File: config.mk
export PLATFORM = ihp-sg13g2
export DESIGN_NAME = uart_tx
export DESIGN_NICKNAME = d
export VERILOG_FILES = /design/src/rtl/uart_pkg.sv /design/src/rtl/uart_baud_cnt.sv /design/src/rtl/uart_tx.sv
export SDC_FILE = /design/constraint.sdc
export NUM_CORES = 1
export LEC_CHECK = 0
export ABC_AREA = 0
export BUFFER_PORTS_ARGS = -buffer_cell sg13g2_buf_2
export CAP_MARGIN = 0
export CORE_MARGIN = 20
export CORE_UTILIZATION = 45
export DETAILED_ROUTE_END_ITERATION = 8
export HOLD_SLACK_MARGIN = 0.1
export PLACE_DENSITY = 0.63
export SLEW_MARGIN = 10
export SYNTH_ARGS = -nofsm -noshare
export SYNTH_HDL_FRONTEND = slang
export SYNTH_SLANG_ARGS = --single-unit
File: constraint.sdc
create_clock -name clk -period 2.15 [get_ports clk]
set_input_delay 0.5375 -clock clk [delete_from_list [all_inputs] [get_ports clk]]
set_output_delay 0.5375 -clock clk [all_outputs]
set_load 0.01 [all_outputs]
File: src/rtl/uart_pkg.sv
// -----------------------------------------------------------------------------
// uart_pkg
// Shared definitions for the UART transmitter: frame-controller state type,
// parity-mode encodings, data width and the parity helper.
// No ports (package).
// -----------------------------------------------------------------------------
package uart_pkg;

    localparam int DATA_BITS = 8;

    // Parity-mode encodings used by the PARITY parameter of uart_tx.
    localparam int PAR_NONE = 0;
    localparam int PAR_EVEN = 1;
    localparam int PAR_ODD  = 2;

    typedef enum logic [2:0] {
        ST_IDLE,
        ST_START,
        ST_DATA,
        ST_PARITY,
        ST_STOP
    } state_e;

    // Even parity is the XOR of all data bits; odd parity is its inverse.
    function automatic logic parity_bit(input logic [DATA_BITS-1:0] d, input int mode);
        return (^d) ^ (mode == PAR_ODD);
    endfunction

endpackage

File: src/rtl/uart_baud_cnt.sv
// -----------------------------------------------------------------------------
// uart_baud_cnt
// Per-bit cycle counter. Counts 0 .. CLKS_PER_BIT-1 and pulses bit_done_o on
// the last cycle of each bit, then wraps to 0 so the next bit starts cleanly.
// Ports:
//   clk        in   system clock (rising edge)
//   rst        in   synchronous active-high reset
//   restart_i  in   hold the counter at 0 (asserted while the line is idle)
//   bit_done_o out  high on the final cycle of the current bit
// -----------------------------------------------------------------------------
module uart_baud_cnt #(
    parameter int CLKS_PER_BIT = 16
) (
    input  logic clk,
    input  logic rst,
    input  logic restart_i,
    output logic bit_done_o
);

    localparam int                CNT_W    = (CLKS_PER_BIT > 1) ? $clog2(CLKS_PER_BIT) : 1;
    localparam logic [CNT_W-1:0]  CNT_LAST = CNT_W'(CLKS_PER_BIT - 1);

    logic [CNT_W-1:0] cnt_q;
    logic [CNT_W-1:0] cnt_d;

    assign bit_done_o = (cnt_q == CNT_LAST);

    always_comb begin
        // NOTE: every signal written in always_comb gets a default first, so
        // no path can leave it unassigned and infer a latch.
        cnt_d = cnt_q + CNT_W'(1);
        if (restart_i || bit_done_o) begin
            cnt_d = '0;
        end
    end

    // NOTE: state registers use non-blocking assignments so every flop samples
    // the pre-edge values, independent of statement order.
    always_ff @(posedge clk) begin
        if (rst) begin
            cnt_q <= '0;
        end else begin
            cnt_q <= cnt_d;
        end
    end

endmodule

File: src/rtl/uart_tx.sv
// -----------------------------------------------------------------------------
// uart_tx
// 8-bit UART transmitter: start bit, 8 data bits LSB first, optional parity,
// STOP_BITS stop bits, each bit held for CLKS_PER_BIT cycles. tx and busy are
// registered; they are computed from the next state so they change on the
// same edge as the state register.
// Parameters:
//   CLKS_PER_BIT  clock cycles per serial bit (>= 2)
//   PARITY        0 none, 1 even, 2 odd
//   STOP_BITS     1 or 2
// Ports:
//   clk         in   system clock (rising edge)
//   rst         in   synchronous active-high reset, aborts any frame
//   data[7:0]   in   byte to transmit, latched when a frame is accepted
//   data_valid  in   level-sensitive transmit request, sampled only in idle
//   tx          out  serial line, idle high
//   busy        out  high for exactly the frame length
// -----------------------------------------------------------------------------
module uart_tx
    import uart_pkg::*;
#(
    parameter int CLKS_PER_BIT = 16,
    parameter int PARITY       = 0,
    parameter int STOP_BITS    = 1
) (
    input  logic                 clk,
    input  logic                 rst,
    input  logic [DATA_BITS-1:0] data,
    input  logic                 data_valid,
    output logic                 tx,
    output logic                 busy
);

    state_e               state_q,   state_d;
    logic [DATA_BITS-1:0] shift_q,   shift_d;
    logic                 par_q,     par_d;
    logic [2:0]           bit_idx_q, bit_idx_d;
    logic                 tx_q,      tx_d;
    logic                 busy_q,    busy_d;

    logic                 bit_done;

    // The counter idles at 0, so the first bit after acceptance is full length.
    uart_baud_cnt #(
        .CLKS_PER_BIT (CLKS_PER_BIT)
    ) u_baud_cnt (
        .clk        (clk),
        .rst        (rst),
        .restart_i  (state_q == ST_IDLE),
        .bit_done_o (bit_done)
    );

    always_comb begin
        state_d   = state_q;
        shift_d   = shift_q;
        par_d     = par_q;
        bit_idx_d = bit_idx_q;
        tx_d      = tx_q;
        busy_d    = busy_q;

        case (state_q)
            ST_IDLE: begin
                tx_d   = 1'b1;
                busy_d = 1'b0;
                if (data_valid) begin
                    state_d   = ST_START;
                    shift_d   = data;
                    // Parity is captured with the byte so later data changes
                    // cannot disturb the frame in flight.
                    par_d     = parity_bit(data, PARITY);
                    bit_idx_d = '0;
                    tx_d      = 1'b0;
                    busy_d    = 1'b1;
                end
            end

            ST_START: begin
                if (bit_done) begin
                    state_d   = ST_DATA;
                    bit_idx_d = '0;
                    tx_d      = shift_q[0];
                end
            end

            ST_DATA: begin
                if (bit_done) begin
                    if (bit_idx_q == 3'(DATA_BITS - 1)) begin
                        bit_idx_d = '0;
                        if (PARITY != PAR_NONE) begin
                            state_d = ST_PARITY;
                            tx_d    = par_q;
                        end else begin
                            state_d = ST_STOP;
                            tx_d    = 1'b1;
                        end
                    end else begin
                        bit_idx_d = bit_idx_q + 3'd1;
                        shift_d   = shift_q >> 1;
                        tx_d      = shift_q[1];
                    end
                end
            end

            ST_PARITY: begin
                if (bit_done) begin
                    state_d   = ST_STOP;
                    bit_idx_d = '0;
                    tx_d      = 1'b1;
                end
            end

            ST_STOP: begin
                // bit_idx counts stop bits here.
                if (bit_done) begin
                    if (bit_idx_q == 3'(STOP_BITS - 1)) begin
                        state_d   = ST_IDLE;
                        bit_idx_d = '0;
                        tx_d      = 1'b1;
                        busy_d    = 1'b0;
                    end else begin
                        bit_idx_d = bit_idx_q + 3'd1;
                    end
                end
            end

            default: begin
                state_d = ST_IDLE;
                tx_d    = 1'b1;
                busy_d  = 1'b0;
            end
        endcase
    end

    always_ff @(posedge clk) begin
        if (rst) begin
            state_q   <= ST_IDLE;
            // NOTE: the shift register is cleared on reset too, so no stale
            // byte survives an aborted frame.
            shift_q   <= '0;
            par_q     <= 1'b0;
            bit_idx_q <= '0;
            tx_q      <= 1'b1;
            busy_q    <= 1'b0;
        end else begin
            state_q   <= state_d;
            shift_q   <= shift_d;
            par_q     <= par_d;
            bit_idx_q <= bit_idx_d;
            tx_q      <= tx_d;
            busy_q    <= busy_d;
        end
    end

    assign tx   = tx_q;
    assign busy = busy_q;

endmodule

**After elaboration in Yosys (flattened, before gate mapping)**

Cells that the tools add are included.

- Bits in registers: 20
- Word-level logic and storage cells: 68
- Input bits: 11

- Reductions and logical operators: 13
- Muxes and demuxes: 31
- Add/subtract/negate cells: 2
- Equal/unequal tests: 15
- Bitwise logic cells: 1

Operators with widths:

| cell | number |
|---|---|
| 3-bit 2-to-1 mux | 13 |
| 8-bit 2-to-1 mux | 3 |
| 8-bit one-hot mux with 2 select lines | 1 |
| 3-bit one-hot mux with 5 select lines | 1 |
| 3-bit one-hot mux with 4 select lines | 1 |
| 1-bit 2-to-1 mux | 10 |
| 2-bit by 1-bit != test with 1-bit output (second input constant) | 5 |
| 5-bit AND reduction | 2 |
| 2-bit != test (second input constant) | 4 |
| 7-bit AND reduction | 1 |
| 3-bit by 2-bit == test with 1-bit output (second input constant) | 2 |
| 3-bit == test (second input constant) | 2 |
| 3-bit zero test | 2 |
| 1-bit one-hot mux with 5 select lines | 1 |
| 4-bit by 1-bit adder with 4-bit output (second input constant) | 1 |
| 4-bit == test (second input constant) | 1 |
| 4-bit AND reduction | 1 |
| 4-bit nonzero test | 1 |
| 2-bit OR reduction | 2 |
| 3-bit by 1-bit adder with 3-bit output (second input constant) | 1 |
| 3-bit by 1-bit == test with 1-bit output (second input constant) | 1 |
| 1-bit one-hot mux with 3 select lines | 1 |
| 3-bit AND reduction | 1 |
| 3-bit OR reduction | 1 |
| other kinds (3) | 3 |

**Longest topological paths before layout**

Gate-level depths: netlist of the first run.

- Word-level depth: 4
- Depth in mapped cells: 7
- Mapped depth without buffers: 4

**Modules after synthesis**

A second synthesis of the first run with hierarchy kept.

- Cells, all modules: 131
- Area total of the unflattened synthesis: 2111.8 um2

By module, submodules not included:

| module | cells each | sequential area each (um2) | area an instance (um2) | times used |
|---|---|---|---|---|
| uart_tx | 115 | 783.8 | 1792.5 | 1 |
| uart_baud_cnt | 16 | 196.0 | 319.3 | 1 |

**Least setup slack after synthesis of the first run**

No wires, ideal clock.

- Path type: input -> register
- Start: input data_valid
- End: register shift_q[3]
- Setup slack: 0.870 ns
- Buffers on the path: 1
- Setup time: 0.120 ns
- Arrival time: 1.160 ns
- Stages on the path: 5
- Cells stage by stage: nor2b_1 nand2_1 buf_2 a221oi_1 nand2b_1

- Cells in the longest elaborated chain, start to end: 2

RTL lines:

| item | line | text |
|---|---|---|
| start, declared | uart_tx.sv:29 | `input logic data_valid,` |
| 2-bit != test (no line) | -- |  |
| 4-bit AND reduction (no line) | -- |  |
| end signal, assigned | uart_tx.sv:146 | `shift_q <= shift_d;` |
| end, declared | uart_tx.sv:35 | `logic [DATA_BITS-1:0] shift_q, shift_d;` |

Every way passes these cells.
A chain may end at the register's enable or synchronous reset.

**Worst setup path in the final report of the first run**

- Start: register u_baud_cnt.cnt_q[0]
- End: register shift_q[4]

- Cells in the longest elaborated chain, start to end: 3

RTL lines:

| item | line | text |
|---|---|---|
| start, declared | uart_baud_cnt.sv:23 | `logic [CNT_W-1:0] cnt_q;` |
| start signal, assigned | uart_baud_cnt.sv:43 | `cnt_q <= cnt_d;` |
| 4-bit == test | uart_baud_cnt.sv:26 | `assign bit_done_o = (cnt_q == CNT_LAST);` |
| 2-bit by 1-bit != test with 1-bit output (no line) | -- |  |
| 4-bit AND reduction (no line) | -- |  |

Every way passes these cells.

==> summary.md, run 1 <==
| Metric | Value |
|---|---|
| Yosys warns | 1 |
| Worst skew pair latency | 0.19 ns |
| Clock buffer count from CTS | 5 |
| Fin crit period | 1.49 ns |
| CP max-delay cell | nand4_1 |
| RR Endpoint | shift_q[4] |
| Core area | 0.00450 mm2 |
| Global route total overflow | 0 |
| CP required | 2.22 ns |
| FF-to-FF Start | u_baud_cnt.cnt_q[0] |
| CTS tree | done |
| Synth top area cells | dfrbpq_1 (44%), nand3_1 (6.1%), o21ai_1 (5.7%), a221oi_1 (5.2%), nand4_1 (4.9%) |
| WHS | 0.307 ns |
| DR iter-0 viols | 119 |
| Seq. cell area | 980 um2 |
| Worst Hold Class | reg -> reg |
| Crit path kind | reg -> reg |
| Worst-Margin Slew | 0.379 ns |
| Post-synthesis sequential area ratio | 44.1% |
| Cell taking the most area after synthesis | dfrbpq_1 |
| Via count of the first global-routing pass | 1077 |
| Routed WL per cell | 22.2 um |
| Post-synthesis cell count | 141 |
| Worst rel slew slack | 84.9% |
| Slowest stage delay, CP | 0.37 ns |
| Flops & latches, synth | 20 |
| Max-fanout violation count | 0 |
| Skew final | 0.00209 ns |
| Initial antenna violation count | 0 |
| Synth cell types | 28 |
| Highest clock rate | 671 MHz |
| First-pass GRT wire length | 6390 um |
| Post-DP HPWL | 3040 um |
| CTS clk-pin slew, worst paths | 0.04 ns |
| Final-report hold violation count | 0 |
| Post-Syn Area | 0.00222 mm2 |
| Peak VDD IR | 2.51 mV |
| Status | finished, final reports clean |
| Reg2reg setup slack | 0.66 ns |
| R2r worst-path depth | 5 |
| Crit end category | flip-flop |
| Post-DRT Antenna Nets | 0 |
| Area delta synth->final | 11.2% |
| Total global-route track usage | 4.69% |
| CP Data Arrival Time | 1.56 ns |
| Clock Sinks | 20 |
| H-tree Lvls | 2 |
| Hold path depth | 2 |
| CTS Hold Bufs | 0 |
| Fin nets | 189 |
| Residual DRC | 0 |
| Hold Startpoint | shift_q[4] |
| Metal4 wire length | 107 um |
| Initial Util | 49.3% |
| Dominant synthesized flop cell | dfrbpq_1 |
| RSZ-0062 raised after global routing | no |
| Vias per cell | 6.39 |
| Setup TNS | 0 ns |
| Post-synth top area share | 44.1% |
| PortBufs | 12 |
| Worst-path cell chain | and4_1 > nand4_1 > buf_1 > a221oi_1 > nand2b_1 |
| Crit path launch type | flip-flop |
| Tapcells | 0 |
| Die Span X | 110 um |
| Mapped Avg Cell Area | 15.8 um2 |
| Multi-input logic area | 0.00107 mm2 |
| Root cell of the clock tree | buf_4 |
| Leakage power | 135 nW |
| Clk buf depth | 2 |
| Final Setup Violations | 0 |
| Metal3 WL | 1790 um |
| FP Rows | 17 |
| Die Ht | 110 um |
| Filler cells | 263 |
| PwrDens | 308 mW/mm2 |
| Post-cts sizing count | 0 |
| Final worst-path cycle share | 69.3% |
| Vias | 1124 |
| Most frequent cell after synthesis | dfrbpq_1 |
| Post-CTS Setup Repair Bufs | 0 |
| Routed length on Metal2 | 2010 um |
| Pre-antenna DRT Iters | 4 |
| Share of layout cells above drive strength 1 | 10.2% |
| Routed Wire Length | 3910 um |
| Max-cap viol count | 0 |
| GPL Wtd Cong | 0.468 |
| Hold EP | shift_q[4] |
| Max-slew violation count | 0 |
| Die Footprint | 0.0122 mm2 |
| Synth top cells by count | dfrbpq_1 (20), nand3_1 (15), o21ai_1 (14), nand4_1 (10) |
| Diode count | 0 |
| Largest net degree at the start of global routing | 9 |
| Worst-path maximum fanout | 8 |
| Io pins | 13 |
-- kinds of logic after synthesis --
| logic type | synth area share, % |
|---|---|
| compound gates | 16.8 |
| xor+xnor | 2.61 |
| buf+inv | 7.60 |
| flops | 44.1 |
| mux | 1.63 |
| other cells | 0.327 |
| simple gates | 26.9 |
-- power by group --
part,internal (W),switching [W]
combinational,0.0000260,0.0000403
clock,0.0000853,0.0000781
sequential,0.000523,0.00000735
-- metal layers --
metal | part of all wire (%) | global-route usage [%]
Metal3 | 46 | 7.38
Metal2 | 51 | 12.0
Metal5 | 0 | 0
Metal4 | 2.7 | 0
-- flip-flops by register name (all words and copies together), names as in the netlist --
signal,cells
shift_q,8
tx,1
state_q,3
u_baud_cnt.cnt_q,4
bit_idx_q,3
busy,1
-- metrics by stage --
stage | setup slack [ns] | instances | total power [W] | instance area, um2 | util (%)
2_1_floorplan | 0.870 | 160 | 0.000580 | 2360 | -
3_3_place_gp | 0.732 | 171 | 0.000601 | 2400 | 53.2
3_5_place_dp | 0.698 | 171 | 0.000601 | 2400 | 53.2
4_1_cts | 0.691 | 176 | 0.000766 | 2470 | 54.8
5_1_grt | 0.562 | 176 | 0.000790 | 2470 | 54.8
6_report | 0.659 | 176 | 0.000760 | 2470 | 54.8
-- placed cells by master, fill, tap and decap left out, types with 5 or more instances in the layout --
| cell type | n |
|---|---|
| buf_4 | 5 |
| o21ai_1 | 14 |
| nand4_1 | 10 |
| buf_1 | 11 |
| nand3_1 | 15 |
| and2_1 | 5 |
| a221oi_1 | 8 |
| nand2_1 | 8 |
| nand2b_1 | 7 |
| tiehi | 20 |
| dfrbpq_1 | 20 |
| or2_1 | 5 |
| a21oi_1 | 8 |
| buf_2 | 12 |
-- worst max-delay path, delay by kind of cell, from the launching register on --
kind                   cells  cell delay, ns
AO/OA/AOI/OAI              1            0.17
AND/OR/NAND/NOR            3            0.73
buffers and inverters      1            0.22
flip-flops                 1            0.24
-- area by class of cell --
cell class,instances,share of cell area [%]
Tie cell,20,5.88
Multi-Input combinational cell,105,43.1
Inverter,3,0.735
Clock buffer,5,2.94
Sequential cell,20,39.7
Timing Repair Buffer,23,7.64
-- how the worst max path moves through the flow --
stage / startpoint / endpoint / slack (ns) / depth (start not counted)
after floorplan: data_valid / shift_q[3] / 0.87 / 5
after global placement: data_valid / bit_idx_q[0] / 0.73 / 6
after detailed placement: u_baud_cnt.cnt_q[0] / shift_q[3] / 0.70 / 5
after CTS: u_baud_cnt.cnt_q[0] / shift_q[3] / 0.69 / 5
after global routing: u_baud_cnt.cnt_q[0] / shift_q[5] / 0.56 / 5
final: u_baud_cnt.cnt_q[0] / shift_q[4] / 0.66 / 5
Power figures use the tool's default switching activity.
==> run 2: changes to the inputs <==
- PLACE_DENSITY: 0.63 -> 0.66
- clock period: 2.15 -> 1.3 ns (I/O delays scaled with it)
==> summary.md, run 2 (synthesis gave the netlist of run 1 again) <==
| Metric | Value |
|---|---|
| Die Ht | 110 um (unchanged) |
| Clk buf depth | 2 (unchanged) |
| Final-report hold violation count | 0 (unchanged) |
| Largest net degree at the start of global routing | 9 (unchanged) |
| Max-cap viol count | 0 (unchanged) |
| DR iter-0 viols | 66 (-45%) |
| Die Footprint | 0.0122 mm2 (unchanged) |
| H-tree Lvls | 2 (unchanged) |
| Crit end category | flip-flop |
| Max-fanout violation count | 0 (unchanged) |
| Total global-route track usage | 5.08% (+0.39 points) |
| Post-cts sizing count | 0 (unchanged) |
| Multi-input logic area | 0.00107 mm2 (unchanged) |
| Io pins | 13 (unchanged) |
| RSZ-0062 raised after global routing | no |
| GPL Wtd Cong | 0.488 (+4.3%) |
| Share of layout cells above drive strength 1 | 9.89% (-0.34 points) |
| CP required | 1.37 ns (-0.85 ns) |
| Global route total overflow | 0 (unchanged) |
| Skew final | 0.00154 ns (-0.000547 ns) |
| Leakage power | 132 nW (-2.4%) |
| Clock Sinks | 20 (unchanged) |
| PortBufs | 12 (unchanged) |
| CTS Hold Bufs | 0 (unchanged) |
| Filler cells | 263 (unchanged) |
| Utilization after layout | 55.8% (+0.97 points) |
| Core area | 0.00450 mm2 (unchanged) |
| Status | finished, final reports clean |
| Seq. cell area | 980 um2 (unchanged) |
| Via count of the first global-routing pass | 1161 (+7.8%) |
| CTS tree | done |
| Highest clock rate | 852 MHz (+27%) |
| Routed WL per cell | 22.1 um (-0.50%) |
| Setup TNS | 0 ns (unchanged) |
| Commonest non-fill, non-tap cells in the layout | dfrbpq_1 (20), tiehi (20), buf_1 (17) |
| Max reg flops | 8 (unchanged) |
| Diode count | 0 (unchanged) |
| Peak VDD IR | 3.21 mV (+28%) |
| Biggest register | shift_q |
| Worst rel slew slack | 92.8% (+7.9 points) |
| PwrDens | 502 mW/mm2 (+63%) |
| Pre-antenna DRT Iters | 5 (+1) |
| FP Rows | 17 (unchanged) |
| Worst skew pair latency | 0.19 ns (about the same) |
| Biggest regs | shift_q: 8 flops, u_baud_cnt.cnt_q: 4 flops |
| First-pass GRT wire length | 6740 um (+5.5%) |
| CP Data Arrival Time | 1.24 ns (-0.32 ns) |
| Crit path kind | reg -> reg |
| Final worst-path cycle share | 90.3% (+21 points) |
| Final Setup Violations | 0 (unchanged) |
| Post-DP HPWL | 3100 um (+1.9%) |
| Residual DRC | 0 (unchanged) |
| Crit path launch type | flip-flop |
| Vias | 1140 (+1.4%) |
| Root cell of the clock tree | buf_4 |
| Worst-path maximum fanout | 8 (unchanged) |
| Worst-Margin Slew | 0.180 ns (-0.199 ns) |
| Area delta synth->final | 13.2% |
| Post-DRT Antenna Nets | 0 (unchanged) |
| Post-CTS Setup Repair Bufs | 0 (unchanged) |
| Vias per cell | 6.26 (-1.9%) |
| Max-slew violation count | 0 (unchanged) |
| Worst Hold Class | reg -> reg |
| Routed Wire Length | 4020 um (+2.9%) |
| Die Span X | 110 um (unchanged) |
| Initial Util | 49.3% (unchanged) |
| Fin crit period | 1.17 ns (-0.317 ns) |
| Initial antenna violation count | 0 (unchanged) |
| Tapcells | 0 (unchanged) |
| Fin nets | 195 (+3.2%) |
| Clock buffer count from CTS | 5 (unchanged) |
| CTS clk-pin slew, worst paths | 0.04 ns (about the same) |
## run 2: changes by cell type in the layout (fill, tap and decap cells not counted)
cell and change:
buf_1 +6
## run 2: per-stage QoR
step,worst slack (ns),std cells,hold slack (ns),total power [W],area (um2)
after floorplan,0.206,160,0.277,0.000960,2360
final,0.126,182,0.303,0.00126,2510
after detailed placement,0.0539,177,0.289,0.000998,2440
after global placement,0.0921,177,0.292,0.000995,2440
after CTS,0.128,182,0.299,0.00127,2510
after global routing,0.0536,182,0.299,0.00132,2510
## run 2: where the power goes
| part | total [W] | switching (W) | internal, W |
|---|---|---|---|
| Clock | 0.000271 | 0.000129 | 0.000141 |
| Sequential | 0.000876 | 0.0000103 | 0.000865 |
| Combinational | 0.000115 | 0.0000698 | 0.0000453 |
| Total | 0.00126 | 0.000210 | 0.00105 |
## run 2: final cells by class
| cell class | instances | area share, % |
|---|---|---|
| clock buffers | 5 | 2.89 |
| inverters | 3 | 0.722 |
| multi-input cells | 105 | 42.4 |
| flip-flops and latches | 20 | 39.0 |
| tie cells | 20 | 5.78 |
| repair buffers | 29 | 9.24 |
## run 2: path summary, 6_finish.rpt
| check | startpoint | to | slack [ns] | cells past startpoint |
|---|---|---|---|---|
| max | state_q[1] | shift_q[4] | 0.13 | 5 |
| min | busy | busy | 0.30 | 2 |
| max reg2reg | state_q[1] | shift_q[4] | 0.13 | 5 |
| min reg2reg | busy | busy | 0.30 | 2 |
## run 2: worst max-delay path, cell delays in order, from the launching register on
cell	delay, ns
dfrbpq_1	0.25
nor2b_1	0.16
nand4_1	0.16
buf_1	0.17
a221oi_1	0.21
nand2b_1	0.11
## run 2: layer usage
layer / routed length [um] / GRT usage (%) / up-vias
Metal5: 0 / 0 / -
Metal2: 2070 / 13.0 / 520
Metal3: 1840 / 7.83 / 22
Metal1: - / - / 598
Metal4: 119 / 0.196 / 0
==> run 3: changes to the inputs <==
- CORE_MARGIN: 20 -> 30
- GPL_TIMING_DRIVEN: not set -> 0
- RECOVER_POWER: not set -> 50
==> summary.md, run 3 (synthesis gave the netlist of run 1 again) <==
| Metric | Value |
|---|---|
| Post-DRT Antenna Nets | 0 (unchanged) |
| Status | finished, final reports clean |
| Io pins | 13 (unchanged) |
| Global route total overflow | 0 (unchanged) |
| Leakage power | 138 nW (+4.5%) |
| Slowest stage delay, CP | 0.20 ns (-0.05 ns) |
| Worst Hold Class | reg -> reg |
| Pre-antenna DRT Iters | 4 (-1) |
| Worst-Margin Slew | 0.182 ns (+0.00182 ns) |
| WHS | 0.306 ns (+0.00306 ns) |
| Routed WL per cell | 23.3 um (+5.5%) |
| Pre-CTS setup slack | -0.213 ns (-0.267 ns) |
| First-pass GRT wire length | 7380 um (+9.5%) |
| Initial Util | 46.9% (-2.4 points) |
| CP Data Arrival Time | 1.29 ns (+0.05 ns) |
| Commonest non-fill, non-tap cells in the layout | tiehi (20), buf_1 (18), buf_2 (16), dfrbpq_1 (16), nand3_1 (15) |
| Via count of the first global-routing pass | 1202 (+3.5%) |
| Crit path launch type | flip-flop |
| Fin nets | 208 (+6.7%) |
| Worst-path cell chain | and4_1 > buf_8 > nand4_1 > buf_4 > buf_1 > a221oi_1 > nand2b_1 |
| Die Footprint | 0.0170 mm2 (+40%) |
| Tapcells | 0 (unchanged) |
| Routed Wire Length | 4550 um (+13%) |
| Worst rel slew slack | 92.7% (about the same) |
| CTS tree | done |
| Area delta synth->final | 23.4% |
| Post-DP HPWL | 3500 um (+13%) |
| Clk buf depth | 2 (unchanged) |
| CP required | 1.37 ns (about the same) |
| Final Setup Violations | 0 (unchanged) |
| Utilization after layout | 57.9% (+2.1 points) |
| Clock Sinks | 20 (unchanged) |
| Vias per cell | 6.18 (-1.3%) |
| Die Span X | 130 um (+18%) |
| Max-cap viol count | 0 (unchanged) |
| Vias | 1206 (+5.8%) |
| Power, Total | 0.00128 W (+1.7%) |
| Commonest non-fill, non-tap cell in the layout | tiehi |
| Die Ht | 130 um (+18%) |
| FP Rows | 18 (+1) |
| Share of layout cells above drive strength 1 | 19.0% (+9.1 points) |
| Worst skew pair latency | 0.19 ns (about the same) |
| R2r worst-path depth | 7 (+2) |
| Initial antenna violation count | 0 (unchanged) |
| Max-slew violation count | 0 (unchanged) |
| CTS Hold Bufs | 0 (unchanged) |
| Crit end category | flip-flop |
| Skew final | 0.00299 ns (+0.00145 ns) |
| PwrDens | 468 mW/mm2 (-6.7%) |
| PortBufs | 12 (unchanged) |
| DR iter-0 viols | 70 (+6.1%) |
| GPL Wtd Cong | 0.483 (-1.0%) |
| Clock buffer count from CTS | 5 (unchanged) |
| RSZ-0062 raised after global routing | no |
| Crit path kind | reg -> reg |
| Final-report hold violation count | 0 (unchanged) |
| Worst-path maximum fanout | 5 (-3) |
| Metal4 wire length | 238 um (+100%) |
| Biggest register | shift_q |
| Metal3 WL | 1820 um (-1.2%) |
| Largest net degree at the start of global routing | 9 (unchanged) |
| Core area | 0.00474 mm2 (+5.2%) |
| Post-route setup slack | 0.0751 ns (-0.0513 ns) |
| H-tree Lvls | 2 (unchanged) |
| Peak VDD IR | 4.14 mV (+29%) |
| Final worst-path cycle share | 94.2% (+3.9 points) |
| DP Cell Count | 182 (+2.8%) |
| CTS clk-pin slew, worst paths | 0.04 ns (about the same) |
| CP max-delay cell | dfrbpq_2 |
| Residual DRC | 0 (unchanged) |
| Highest clock rate | 816 MHz (-4.2%) |
| Routed length on Metal2 | 2500 um (+21%) |
| Biggest regs | shift_q: 8 flops, u_baud_cnt.cnt_q: 4 flops |
| Hold path depth | 2 (unchanged) |
| Total global-route track usage | 3.77% (-1.3 points) |
| Layout Cells excl Fill | 195 (+7.1%) |
| Root cell of the clock tree | buf_4 |
| Max-fanout violation count | 0 (unchanged) |
| Max reg flops | 8 (unchanged) |
| Fin crit period | 1.22 ns (+0.0513 ns) |
| Diode count | 0 (unchanged) |
run 3: worst max-delay path, delay by kind of cell, from the launching register on:
kind,cells,cell delay (ns)
DFF,1,0.20
AOI/OAI and AO/OA,1,0.18
buffers and inverters,3,0.33
and+or+nand+nor,3,0.40
run 3: path summary, 6_finish.rpt:
| path | from | to | slack [ns] |
|---|---|---|---|
| min | shift_q[4] | shift_q[4] | 0.31 |
| min reg2reg | shift_q[4] | shift_q[4] | 0.31 |
| max reg2reg | u_baud_cnt.cnt_q[1] | shift_q[2] | 0.08 |
| max | u_baud_cnt.cnt_q[1] | shift_q[2] | 0.08 |
run 3: area by class of cell:
class | instances | area (um2)
clock buffers | 5 | 72.6
flip-flops and latches | 20 | 987
fillers | 266 | 2000
tie cells | 20 | 145
inverters | 3 | 18.1
repair buffers | 31 | 312
plain buffers | 11 | 129
multi-input cells | 105 | 1080
run 3: per-layer routing:
layer / vias up / GRT usage [%] / share of wire, %
Metal5: - / 0 / 0
Metal1: 626 / - / -
Metal3: 39 / 5.52 / 40
Metal4: 0 / 0.132 / 5.2
Metal2: 541 / 9.96 / 55
run 3: stage by stage:
step           setup TNS (ns)  area, um2
2_1_floorplan               0       2360
3_3_place_gp         -0.00552       2470
3_5_place_dp           -0.677       2540
4_1_cts                     0       2660
5_1_grt                     0       2740
6_report                    0       2740
run 3: timing repair:
action,in CTS,in global routing
endpoints found under the setup margin,8,11
hold endpoints to repair,0,0
cloned,0,0
pin swaps,2,4
setup buffers,3,6
resized for setup,10,11
run 3: where the power goes:
part,switching (W),internal [W],total (W)
combinational,0.0000768,0.0000547,0.000131
clock,0.000133,0.000141,0.000275
sequential,0.0000106,0.000866,0.000877
total,0.000221,0.00106,0.00128
